**src/rtl/fetch_pkg.sv**
```systemverilog
// Shared types and constants for the instruction fetch front end.
// Optional build macro used by this block: MISALIGN_TRAP_EN.
package fetch_pkg;

    // Fetch sequencer FSM states.
    typedef enum logic [1:0] {
        BOOT  = 2'd0,
        FETCH = 2'd1,
        WAIT  = 2'd2,
        HOLD  = 2'd3
    } fetch_state_t;

    // Sequential PC advance, one 32-bit instruction.
    localparam logic [31:0] PC_STEP   = 32'd4;

    // Canonical RISC-V NOP (addi x0, x0, 0), used as the idle bus value.
    localparam logic [31:0] INSTR_NOP = 32'h0000_0013;

endpackage

```
**src/rtl/fetch_pc_reg.sv**
```systemverilog
// Program counter register: the only PC storage in the fetch front end.
// Load (redirect) has priority over the sequential increment.
module fetch_pc_reg
    import fetch_pkg::*;
#(
    parameter logic [31:0] RESET_VECTOR = 32'h0000_0000
) (
    input  logic        clk,
    input  logic        rst_n,
    input  logic        load,
    input  logic [31:0] load_value,
    input  logic        incr,
    output logic [31:0] pc
);

    logic [31:0] pc_d;
    logic [31:0] pc_q;

    // Next-PC select: redirect target, PC+4 (wraps mod 2^32), or hold.
    always_comb begin
        // NOTE: assigning a default first gives every path a value, so no latch is inferred.
        pc_d = pc_q;
        if (load) begin
            pc_d = load_value;
        end else if (incr) begin
            pc_d = pc_q + PC_STEP;
        end
    end

    // PC state register with asynchronous active-low reset.
    always_ff @(posedge clk or negedge rst_n) begin
        // NOTE: non-blocking assignment so every flop samples pre-edge values.
        if (!rst_n) begin
            pc_q <= RESET_VECTOR;
        end else begin
            pc_q <= pc_d;
        end
    end

    assign pc = pc_q;

endmodule

```
**src/rtl/fetch_sequencer.sv**
```systemverilog
// Fetch sequencer: owns the PC, issues one outstanding instruction fetch,
// handles redirect/drop/stall and presents the fetched word to decode.
// Optional build macro: MISALIGN_TRAP_EN (misaligned redirect -> TRAP_VECTOR
// plus a registered trap pulse; when undefined targets are word-aligned).
module fetch_sequencer
    import fetch_pkg::*;
#(
    parameter logic [31:0] RESET_VECTOR = 32'h0000_0000,
    parameter logic [31:0] TRAP_VECTOR  = 32'h0000_0004
) (
    input  logic        clock,
    input  logic        reset,
    input  logic        redirect,
    input  logic [31:0] redirectTarget,
    input  logic        stall,
    output logic        imemReq,
    output logic [31:0] imemAddr,
    input  logic        imemReady,
    input  logic        imemValid,
    input  logic [31:0] imemData,
    output logic        instrValid,
    output logic [31:0] instrOut,
    output logic [31:0] instrPC,
    output logic [31:0] pcOut,
    output logic        trap
);

    fetch_state_t state_d, state_q;
    logic         drop_d, drop_q;
    logic         instr_valid_d, instr_valid_q;
    logic [31:0]  instr_out_d, instr_out_q;
    logic [31:0]  instr_pc_d, instr_pc_q;

    logic [31:0]  pc;
    logic [31:0]  redirect_pc;
    logic         pc_incr;
    logic         capture;
    logic         req;
    logic         hold_out;

    fetch_pc_reg #(
        .RESET_VECTOR (RESET_VECTOR)
    ) u_pc_reg (
        .clk        (clock),
        .rst_n      (reset),
        .load       (redirect),
        .load_value (redirect_pc),
        .incr       (pc_incr),
        .pc         (pc)
    );

`ifdef MISALIGN_TRAP_EN
    logic misaligned;
    logic trap_d, trap_q;

    assign misaligned  = (redirectTarget[1:0] != 2'b00);
    assign redirect_pc = misaligned ? TRAP_VECTOR : redirectTarget;

    // Trap request: a redirect whose target is not word-aligned.
    always_comb begin
        trap_d = redirect && misaligned;
    end

    // Trap pulse lands in the cycle after the offending redirect.
    always_ff @(posedge clock or negedge reset) begin
        if (!reset) begin
            trap_q <= 1'b0;
        end else begin
            trap_q <= trap_d;
        end
    end

    assign trap = trap_q;
`else
    logic unused_trap_path;

    assign redirect_pc      = {redirectTarget[31:2], 2'b00};
    assign trap             = 1'b0;
    assign unused_trap_path = ^{redirectTarget[1:0], TRAP_VECTOR};
`endif

    // Presented instruction not yet taken by decode: no new fetch may start,
    // otherwise its response could overwrite the held instruction.
    assign hold_out = instr_valid_q && stall;

    // Next state, drop tracking, fetch request and decode-side registers.
    always_comb begin
        state_d       = state_q;
        drop_d        = drop_q;
        instr_valid_d = instr_valid_q;
        instr_out_d   = instr_out_q;
        instr_pc_d    = instr_pc_q;
        req           = 1'b0;
        capture       = 1'b0;

        unique case (state_q)
            BOOT: begin
                state_d = FETCH;
            end
            FETCH: begin
                req = !hold_out;
                if (req && imemReady) begin
                    // An accepted request always owes a response; a same-cycle
                    // redirect turns it into the one response to discard.
                    state_d = WAIT;
                    if (redirect) begin
                        drop_d = 1'b1;
                    end
                end else if (redirect) begin
                    state_d = FETCH;
                end else if (hold_out) begin
                    state_d = HOLD;
                end
            end
            WAIT: begin
                if (imemValid) begin
                    drop_d = 1'b0;
                    if (redirect || drop_q) begin
                        state_d = FETCH;
                    end else begin
                        capture = 1'b1;
                        state_d = stall ? HOLD : FETCH;
                    end
                end else if (redirect) begin
                    drop_d = 1'b1;
                end
            end
            HOLD: begin
                if (redirect || !stall) begin
                    state_d = FETCH;
                end
            end
            default: begin
                state_d = BOOT;
            end
        endcase

        // Decode-side presentation: redirect > capture > accept-by-decode.
        if (redirect) begin
            instr_valid_d = 1'b0;
        end else if (capture) begin
            instr_valid_d = 1'b1;
            instr_out_d   = imemData;
            instr_pc_d    = pc;
        end else if (instr_valid_q && !stall) begin
            instr_valid_d = 1'b0;
        end
    end

    assign pc_incr = capture;

    // FSM, drop flag and decode output registers.
    always_ff @(posedge clock or negedge reset) begin
        if (!reset) begin
            state_q       <= BOOT;
            drop_q        <= 1'b0;
            instr_valid_q <= 1'b0;
            instr_out_q   <= 32'h0;
            instr_pc_q    <= 32'h0;
        end else begin
            state_q       <= state_d;
            drop_q        <= drop_d;
            instr_valid_q <= instr_valid_d;
            instr_out_q   <= instr_out_d;
            instr_pc_q    <= instr_pc_d;
        end
    end

    assign imemReq    = req;
    assign imemAddr   = pc;
    assign pcOut      = pc;
    assign instrValid = instr_valid_q;
    assign instrOut   = instr_out_q;
    assign instrPC    = instr_pc_q;

endmodule

```
**config.mk**
```make
export PLATFORM = ihp-sg13g2
export DESIGN_NAME = fetch_sequencer
export DESIGN_NICKNAME = d
export VERILOG_FILES = /design/src/rtl/fetch_pkg.sv /design/src/rtl/fetch_pc_reg.sv /design/src/rtl/fetch_sequencer.sv
export SDC_FILE = /design/constraint.sdc
export NUM_CORES = 1
export LEC_CHECK = 0
export ABC_CLOCK_PERIOD_IN_PS = 1500
export BUFFER_PORTS_ARGS = -buffer_cell sg13g2_buf_2
export CORE_ASPECT_RATIO = 1.1
export CORE_MARGIN = 20
export CORE_UTILIZATION = 45
export DETAILED_ROUTE_END_ITERATION = 10
export GPL_TIMING_DRIVEN = 0
export PLACE_DENSITY_LB_ADDON = 0.2
export SETUP_SLACK_MARGIN = 0.4
export SYNTH_ARGS = -nofsm -noshare
export SYNTH_HDL_FRONTEND = slang
export SYNTH_SLANG_ARGS = --single-unit
export TNS_END_PERCENT = 50
```
**constraint.sdc**
```tcl
create_clock -name clock -period 1.5 [get_ports clock]
set_clock_uncertainty 0.15 [all_clocks]
set_input_delay 0.15 -clock clock [delete_from_list [all_inputs] [get_ports clock]]
set_output_delay 0.15 -clock clock [all_outputs]
set_load 0.02 [all_outputs]
```
==> impl_metrics.json, run 1 <==
{
  "outcome": "finished with violations",
  "failed_checks": "max-fanout violations, negative setup slack",
  "worstPathCellList": "nand4_1, nor4_2, buf_2, buf_8, nand3_1, mux2_1, nand3_1",
  "relSlewSlack_pct": 89.7,
  "top_achievable_clock_speed_mhz": 656,
  "ys.flop_type": "dfrbpq_1",
  "timing.final.crit_period_ps": 1520,
  "number_of_buffers_between_clock_root_and_the_deepest_sink": 2,
  "globalRouteTotalUtil_pct": 10.9,
  "r2r_worst_path_depth": 7,
  "setup_ws_ps": -23.9,
  "drcViolationCount": 0,
  "final-hold-violation-count": 0,
  "crit_family": "simple AND/OR/NAND/NOR gates",
  "endpoint_required_time_on_the_critical_path_ps": 1570,
  "grt_overflow_total": 0,
  "cts-buffers-inserted": 17,
  "layout.cells.most_common_list": "buf_2, buf_1, dfrbpq_1, dlygate4sd3_1, buf_8",
  "critPathCaptureType": "register",
  "post_dp_area_sq_mm": 0.0106,
  "rsz0062_at_grt": "true",
  "detail_route.vias_per_cell": 6.18,
  "yosysTopAreaCell": "dfrbpq_1",
  "ys_warn_count": 1,
  "critPathMostFrequentCell": "nand3_1",
  "grt_antenna_before_repair": 0,
  "dr_total_vias": 5244,
  "worstSetupStartpointType": "register",
  "num_antenna_cells": 0,
  "cts_htree_levels": 4,
  "drv_fanout": 1,
  "flop_and_latch_count_out_of_synthesis": 96,
  "routedWlPerCell_microns": 35.0,
  "timing.setup.tns_ps": -63.5,
  "design.die.area_sq_mm": 0.0308,
  "power.ir.vdd_worst_v": 0.0164,
  "grt.metal4_usage_pct": 0.587,
  "synth_top_area_share_pct": 57.0,
  "power_per_cell_area_mw_per_mm2": 558,
  "place.detailed.hpwl_mm": 17.3,
  "period_share_pct": 102,
  "detailedRoute.firstIterationViolations": 588,
  "fp.coreArea_sq_mm": 0.0175,
  "use_metal2_pct": 28.3,
  "timing.hold.ws_ps": 42.4,
  "path_clk_slew_ps": 40,
  "clock_tree_from_tritoncts": "built",
  "global_route.peak_usage_layer": "Metal2",
  "worstReg2RegStart": "u_pc_reg.pc[22]$_DFFE_PN0P_",
  "synth_area_per_cell_sq_um": 18.5,
  "clock_latency_on_the_worst_skew_pair_ps": 350,
  "final_layout_size_suffix_gt1_share_pct": 43.2,
  "cp_slowest_stage_delay_ps": 230,
  "floorplan.io_pins": 201,
  "crit_arrival_ps": 1600,
  "final_cell_area_sq_mm": 0.0148,
  "global_route_wire_length_before_repair_mm": 37.0,
  "layout.cells.most_common": "buf_2",
  "worst_path_max_delay_cell": "dfrbpq_2",
  "grt_start_max_net_pins": 17,
  "num_tap_cells": 0,
  "area_growth_from_synthesis_to_final_layout_pct": 80.0,
  "r2r-end": "u_pc_reg.pc[30]$_DFFE_PN0P_",
  "worst_hold_path_type": "in2async",
  "post_synth_inst_count": 445,
  "rd_place_congestion": 0.597,
  "die_h_microns": 182,
  "maxCapViolations": 0,
  "critical_path.n_buffers_inverters": 2,
  "floorplan.die.width_microns": 169,
  "post_synth_main_area_contributors": "dfrbpq_1, mux2_1, buf_1",
  "path_max_fanout": 6,
  "start_util_pct": 47.1,
  "drt.antenna.violating_nets": 0,
  "grt_pass1_vias": 4817,
  "synth.yosys.seq_area_share_pct": 57.0,
  "synth_cell_type_count": 30,
  "clockRootBuffer": "buf_4",
  "worstSetupPathType": "reg2reg",
  "count_of_nets_after_finishing": 907,
  "groute.layer.metal3.usage_pct": 16.2,
  "total_leakage_power_nw": 379,
  "final-setup-viol-count": 3,
  "worstMarginPinSlew_ps": 259,
  "post_synthesis_instance_area_sq_mm": 0.00825,
  "final_max_slew_viol_count": 0,
  "cts.sinks": 96,
  "wl_mm": 29.7,
  "placement.io_buffers": 190,
  "r2r_setup_slack_ps": -20,
  "placement_rows": 36,
  "first_pass_iters": 5
}
## sequential cells by signal, summed over array words and instances (netlist names)
signal	flops
instrValid	1
state_q	2
instrPC	30
drop_q	1
instrOut	32
u_pc_reg.pc	30
## repair_timing
action / 4_1_cts / 5_1_grt
pin swaps: 28 / 45
hold buffers: 65 / 0
hold endpoints to repair: 66 / 0
endpoints found under the setup margin: 109 / 136
setup buffers: 45 / 28
gates resized for setup: 101 / 150
cloned: 0 / 0
## cells in the mapped netlist (2+ instances only)
| cell type | count |
|---|---|
| dfrbpq_1 | 96 |
| buf_1 | 53 |
| mux2_1 | 51 |
| nand2_1 | 49 |
| o21ai_1 | 39 |
| nand3_1 | 20 |
| inv_1 | 18 |
| nor2_1 | 16 |
| a22oi_1 | 13 |
| nand2b_1 | 12 |
| nand4_1 | 12 |
| a21oi_1 | 11 |
| nor2b_1 | 10 |
| a21o_1 | 8 |
| and2_1 | 7 |
| buf_2 | 6 |
| nor3_1 | 4 |
| nand3b_1 | 3 |
| nor4_2 | 3 |
| or4_2 | 3 |
| mux2_2 | 2 |
## report_power, final
part | internal [mW] | switching [mW] | total [mW]
combinational | 1.18 | 1.03 | 2.21
sequential | 4.24 | 0.249 | 4.49
clock | 0.903 | 0.684 | 1.59
## how the worst max path moves through the flow
stage	from	endpoint	slack, ps	cells after the start
after detailed placement	redirect	instrOut[30]$_DFFE_PN0P_	-400	9
final	u_pc_reg.pc[22]$_DFFE_PN0P_	u_pc_reg.pc[30]$_DFFE_PN0P_	-20	7
after CTS	u_pc_reg.pc[15]$_DFFE_PN0P_	u_pc_reg.pc[25]$_DFFE_PN0P_	50	9
after global routing	u_pc_reg.pc[13]$_DFFE_PN0P_	u_pc_reg.pc[19]$_DFFE_PN0P_	-90	8
after floorplan	u_pc_reg.pc[15]$_DFFE_PN0P_	u_pc_reg.pc[31]$_DFFE_PN0P_	60	6
after global placement	reset	u_pc_reg.pc[12]$_DFFE_PN0P_	-230	1
## metrics by stage
stage	power (mW)	util (%)	setup slack [ps]	cells
after floorplan	5.30	-	56.2	451
after global placement	6.00	58.7	-234	641
after detailed placement	6.06	60.4	-396	680
after CTS	7.82	75.9	49.9	820
after global routing	8.55	84.8	-85.1	848
final	8.29	84.8	-23.9	848
## worst reg2reg max path, stage by stage (launching register included)
cell and delay (ps):
dfrbpq_2 230, nand4_1 190, nor4_2 210, buf_2 150, buf_8 80, nand3_1 150
mux2_1 180, nand3_1 70
## layer usage
layer / up-vias / wire [microns]
Metal5: - / 0
Metal4: 0 / 2540
Metal3: 354 / 11900
Metal2: 2516 / 15200
Metal1: 2374 / -
## final cells by class
cell class | instances | area, sq um
clock buffers | 30 | 486
fillers | 467 | 2660
plain buffers | 60 | 1120
repair buffers | 367 | 5230
multi-input cells | 270 | 3100
flip-flops and latches | 96 | 4760
tie cells | 7 | 50.8
inverters | 18 | 98.0
## kinds of logic after synthesis
logic type / share of synthesized area [%]
AO/OA/AOI/OAI: 8.62
XOR/XNOR: 0.176
buffers and inverters: 6.69
flip-flops: 57.0
multiplexers: 11.7
other: 0.0880
AND/OR/NAND/NOR: 15.7
Note: power is estimated with default switching activity, not from simulation.
==> run 2: changes to the inputs <==
- PLACE_DENSITY: default -> 0.87
- PLACE_DENSITY_LB_ADDON: 0.2 -> default
- SYNTH_HIERARCHICAL: default -> 1
==> impl_metrics.json, run 2 <==
{
  "wl_metal4_mm": 1.31,
  "synth_cell_type_count": 27,
  "die_h_microns": 182,
  "grt_antenna_before_repair": 0,
  "worst_hold_path_type": "in2reg",
  "synth_area_per_cell_sq_um": 22.2,
  "power_per_cell_area_mw_per_mm2": 694,
  "top_achievable_clock_speed_mhz": 469,
  "num_antenna_cells": 0,
  "r2r_worst_path_depth": 20,
  "power.ir.vdd_worst_v": 0.0105,
  "final-hold-violation-count": 0,
  "cts-buffers-inserted": 17,
  "setup_ws_ps": -631,
  "timing.setup.tns_ps": -25440,
  "synth.cells.most_frequent": "dfrbpq_1, mux2_1, nand2_1",
  "post_layout_nonfiller_instances": 744,
  "rd_place_congestion": 0.588,
  "clock_latency_on_the_worst_skew_pair_ps": 340,
  "r2r_setup_slack_ps": -630,
  "maxCapViolations": 0,
  "worstReg2RegStart": "state_q[1]$_DFFE_PN0P_",
  "layout.cells.most_common": "buf_2",
  "worstHoldStart": "stall",
  "worstMarginPinSlew_ps": 546,
  "metal2Wirelength_mm": 14.0,
  "flop_and_latch_count_out_of_synthesis": 100,
  "final_layout_size_suffix_gt1_share_pct": 39.9,
  "global_route_wire_length_before_repair_mm": 34.4,
  "path_max_fanout": 8,
  "r2r-end": "instrPC[10]$_DFFE_PN0P_",
  "dr_total_vias": 4354,
  "final_max_slew_viol_count": 0,
  "failed_checks": "max-fanout violations, negative setup slack",
  "drt.antenna.violating_nets": 0,
  "ys_warn_count": 4,
  "num_tap_cells": 0,
  "area_growth_from_synthesis_to_final_layout_pct": 58.4,
  "detailedRoute.firstIterationViolations": 255,
  "layout.core_utilization_pct": 74.7,
  "dpl.cell_count": 604,
  "ys.flop_type": "dfrbpq_1",
  "preCtsSetupSlack_ps": -1210,
  "number_of_buffers_between_clock_root_and_the_deepest_sink": 2,
  "grt_pass1_vias": 4263,
  "count_of_nets_after_finishing": 804,
  "place.detailed.hpwl_mm": 16.3,
  "post_synth_inst_count": 373,
  "worstSetupStartpoint": "state_q[1]$_DFFE_PN0P_",
  "detail_route.vias_per_cell": 5.85,
  "floorplan.die.width_microns": 169,
  "timing.hold.ws_ps": 2.21,
  "worstSetupPathType": "reg2reg",
  "placement_rows": 36,
  "yosysTopAreaCell": "dfrbpq_1",
  "wl_metal3_mm": 10.5,
  "grt_start_max_net_pins": 17,
  "grt_overflow_total": 0,
  "crit_arrival_ps": 2200,
  "endpoint_required_time_on_the_critical_path_ps": 1570,
  "worstSetupStartpointType": "register",
  "design.die.area_sq_mm": 0.0309,
  "timing.final.crit_period_ps": 2130,
  "post_synthesis_instance_area_sq_mm": 0.00829,
  "start_util_pct": 47.2,
  "clockRootBuffer": "buf_4",
  "layout.cells.most_common_list": "buf_2, buf_1, dfrbpq_1, dlygate4sd3_1, mux2_1",
  "clock_tree_from_tritoncts": "built",
  "min_path_cells": 4,
  "wl_mm": 25.9,
  "cts.sinks": 100,
  "hold_end": "drop_q$_DFFE_PN0P_",
  "synth_top_area_share_pct": 59.1,
  "final-setup-viol-count": 58,
  "period_share_pct": 142,
  "leading_cell_type_by_number_of_instances_after_synthesis": "dfrbpq_1",
  "outcome": "finished with violations",
  "synth.yosys.seq_area_share_pct": 59.1,
  "placement.io_buffers": 197,
  "globalRouteTotalUtil_pct": 10.2,
  "fp.coreArea_sq_mm": 0.0176,
  "cts_htree_levels": 4,
  "floorplan.io_pins": 201,
  "routedWlPerCell_microns": 34.8,
  "post_synth_main_area_contributors": "dfrbpq_1, mux2_1, xor2_1",
  "drv_fanout": 1,
  "hold_buffers": 67,
  "first_pass_iters": 5,
  "path_clk_slew_ps": 40,
  "critPathCaptureType": "register",
  "rsz0062_at_grt": "true",
  "total_leakage_power_nw": 439,
  "relSlewSlack_pct": 78.2,
  "drcViolationCount": 0
}
==> run 2: per-stage QoR <==
| step | instance area (sq um) | power [mW] |
|---|---|---|
| 3_3_place_gp | 10100 | 7.02 |
| 5_1_grt | 13100 | 9.39 |
| 6_report | 13100 | 9.10 |
| 3_5_place_dp | 10300 | 7.12 |
| 2_1_floorplan | 8300 | 6.11 |
| 4_1_cts | 12300 | 8.85 |
==> run 2: power breakdown <==
part           internal (mW)  total (mW)  switching, mW
clock                  0.831        1.54          0.708
combinational           1.26        2.48           1.22
sequential              4.70        5.09          0.384
total                   6.79        9.10           2.31
==> run 2: final cells by class <==
type,instances,area (sq um)
flip-flops and latches,100,4930
clock inverters,12,65.3
fillers,633,4450
clock buffers,17,392
inverters,4,23.6
repair buffers,340,4280
multi-input cells,219,2800
plain buffers,49,602
tie cells,3,21.8
==> run 2: kinds of logic (layout without fill, tap and decap cells) <==
group           after synthesis  in the layout  synth area share (%)
compound gates               32             32                  3.61
xor+xnor                     30             30                  5.26
buf+inv                      53            422                  7.53
flops                       100            100                  59.1
mux                          67             67                  14.8
other cells                   1              3                0.0876
simple gates                 90             90                  9.59
==> run 2: worst max-delay path by stage <==
| stage | to | slack [ps] | cells past startpoint |
|---|---|---|---|
| 2_1_floorplan | u_pc_reg/pc[31]$_DFFE_PN0P_ | -320 | 11 |
| 3_3_place_gp | u_pc_reg/pc[31]$_DFFE_PN0P_ | -570 | 11 |
| 3_5_place_dp | u_pc_reg/pc[31]$_DFFE_PN0P_ | -1210 | 14 |
| 4_1_cts | u_pc_reg/pc[31]$_DFFE_PN0P_ | -490 | 14 |
| 5_1_grt | instrPC[10]$_DFFE_PN0P_ | -710 | 20 |
| 6_report | instrPC[10]$_DFFE_PN0P_ | -630 | 20 |
==> run 2: critical path, stage by stage (launching register included) <==
cell      delay [ps]
dfrbpq_2         200
nor2b_2          120
and3_1           150
buf_8             90
buf_16            70
buf_16            60
buf_1            120
buf_16           100
buf_16            60
buf_16            60
buf_16            60
buf_16            60
buf_16            60
buf_16            60
buf_16            70
buf_8             60
buf_8             60
buf_8             60
buf_16            70
buf_16            70
mux2_1           160
==> run 2: repair_timing <==
item / CTS / global route
gates resized for setup: 50 / 62
setup buffers: 23 / 21
endpoints found under the hold margin: 66 / 1
endpoints found under the setup margin: 110 / 134
pin swaps: 15 / 10
==> run 2: per-layer routing <==
layer | up-vias | part of all wire, % | GRT usage (%)
Metal3 | 174 | 41 | 14.9
Metal5 | - | 0 | 0
Metal4 | 0 | 5.1 | 0.485
Metal1 | 2064 | - | -
Metal2 | 2116 | 54 | 26.8
==> run 3: changes to the inputs <==
- CORE_MARGIN: 20 -> default
==> impl_metrics.json, run 3 (synthesis results as in run 2) <==
{
  "worstSetupStartpointType": "register",
  "rd_place_congestion": 0.555,
  "setup_ws_ps": -451,
  "floorplan.io_pins": 201,
  "worstSetupPathType": "reg2reg",
  "final_max_slew_viol_count": 0,
  "preCtsSetupSlack_ps": -1200,
  "relSlewSlack_pct": 78.6,
  "path_clk_slew_ps": 30,
  "path_max_fanout": 5,
  "clock_latency_on_the_worst_skew_pair_ps": 300,
  "cts_htree_levels": 4,
  "rsz0062_at_grt": "true",
  "power_per_cell_area_mw_per_mm2": 751,
  "placement_rows": 37,
  "critPathCaptureType": "register",
  "timing.setup.tns_ps": -10420,
  "dr_total_vias": 4145,
  "wl_metal4_microns": 822,
  "drv_fanout": 1,
  "crit_arrival_ps": 1960,
  "maxCapViolations": 0,
  "detail_route.vias_per_cell": 5.58,
  "clock_tree_from_tritoncts": "built",
  "post_layout_nonfiller_instances": 743,
  "detailedRoute.firstIterationViolations": 291,
  "fin_total_pwr_mw": 9.86,
  "layout.cells.most_common_list": "buf_2, buf_1, dfrbpq_1, dlygate4sd3_1, mux2_1",
  "drt.antenna.violating_nets": 0,
  "number_of_buffers_between_clock_root_and_the_deepest_sink": 2,
  "endpoint_required_time_on_the_critical_path_ps": 1510,
  "final-hold-violation-count": 0,
  "first_pass_iters": 4,
  "design.die.area_sq_mm": 0.0291,
  "dpl.cell_count": 604,
  "global_route_wire_length_before_repair_mm": 33.6,
  "routedWlPerCell_microns": 31.4,
  "layout.cells.most_common": "buf_2",
  "start_util_pct": 45.9,
  "area_growth_from_synthesis_to_final_layout_pct": 58.3,
  "worst_hold_path_type": "in2reg",
  "die_h_microns": 177,
  "ff_latch_area_sq_mm": 0.00493,
  "wl_mm": 23.4,
  "grt_antenna_before_repair": 0,
  "count_of_nets_after_finishing": 800,
  "wl_metal3_mm": 9.62,
  "metal2Wirelength_mm": 12.9,
  "final-setup-viol-count": 45,
  "total_leakage_power_nw": 456,
  "final_cell_area_sq_mm": 0.0131,
  "layout.core_utilization_pct": 72.7,
  "timing.hold.ws_ps": 63.7,
  "grt_pass1_vias": 4221,
  "period_share_pct": 130,
  "final_layout_size_suffix_gt1_share_pct": 38.8,
  "failed_checks": "max-fanout violations, negative setup slack",
  "top_achievable_clock_speed_mhz": 513,
  "fp.coreArea_sq_mm": 0.0181,
  "timing.final.crit_period_ps": 1950,
  "place.detailed.hpwl_mm": 15.6,
  "grt_overflow_total": 0,
  "num_tap_cells": 0,
  "cts-buffers-inserted": 17,
  "clockRootBuffer": "buf_8",
  "globalRouteTotalUtil_pct": 10.5,
  "grt_start_max_net_pins": 17,
  "power.ir.vdd_worst_v": 0.0173,
  "worstMarginPinSlew_ps": 536,
  "outcome": "finished with violations",
  "placement.io_buffers": 197,
  "drcViolationCount": 0,
  "num_antenna_cells": 0,
  "cts.sinks": 100,
  "layout.filler_cells": 718,
  "floorplan.die.width_microns": 164,
  "multi_input_area_sq_mm": 0.00280,
  "post_dp_area_sq_mm": 0.0103
}
==> run 3: cell types whose count changed in the layout (fill, tap and decap cells not counted), sizes merged <==
cell	delta
buf	-1
==> run 3: final timing paths <==
kind                                         start                    endpoint  slack [ps]  cells past startpoint
setup / recovery            state_q[1]$_DFFE_PN0P_  u_pc_reg/pc[6]$_DFFE_PN0P_        -450                     19
hold / removal                               stall      state_q[1]$_DFFE_PN0P_          60                      4
setup reg to reg            state_q[1]$_DFFE_PN0P_  u_pc_reg/pc[6]$_DFFE_PN0P_        -450                     19
hold reg to reg            instrPC[18]$_DFFE_PN0P_     instrPC[18]$_DFFE_PN0P_         170                      1
max in group asynchronous                    reset    instrOut[27]$_DFFE_PN0P_         580                      4
min in group asynchronous                    reset  u_pc_reg/pc[7]$_DFFE_PN0P_         160                      3
==> run 3: cell type report <==
| class | count | share of cell area [%] |
|---|---|---|
| Tie cell | 3 | 0.166 |
| Multi-Input combinational cell | 219 | 21.3 |
| Buffer | 49 | 4.59 |
| Inverter | 4 | 0.166 |
| Clock buffer | 20 | 5.88 |
| Timing Repair Buffer | 336 | 29.8 |
| Sequential cell | 100 | 37.6 |
| Clock inverter | 12 | 0.498 |
==> run 3: where the power goes <==
group / switching [mW] / internal [mW]
clock network: 0.835 / 1.64
logic: 1.14 / 1.19
registers: 0.342 / 4.71
total: 2.32 / 7.54
==> run 3: routing by layer <==
layer	up-vias	share of wire, %	GRT usage, %
Metal5	-	0	0
Metal4	0	3.5	0.387
Metal3	114	41	15.1
Metal2	1977	55	27.9
Metal1	2054	-	-
==> run 3: critical path, stage by stage (launching register included) <==
cell and delay (ps):
dfrbpq_2 190, nor2b_2 110, and3_1 130, buf_8 80
buf_16 60, buf_16 60, buf_16 60, buf_16 60
nand4_1 90, buf_4 120, buf_1 80, buf_8 80
buf_8 70, buf_8 70, buf_8 70, buf_8 70
buf_8 70, nor2_2 50, xnor2_1 60, o21ai_1 100
==> run 3: what timing repair did <==
action / in CTS / in global routing
setup endpoints to repair: 95 / 113
hold endpoints to repair: 66 / 0
hold buffers: 67 / 0
setup buffers: 28 / 11
gates resized for setup: 50 / 40
pin swaps: 12 / 10
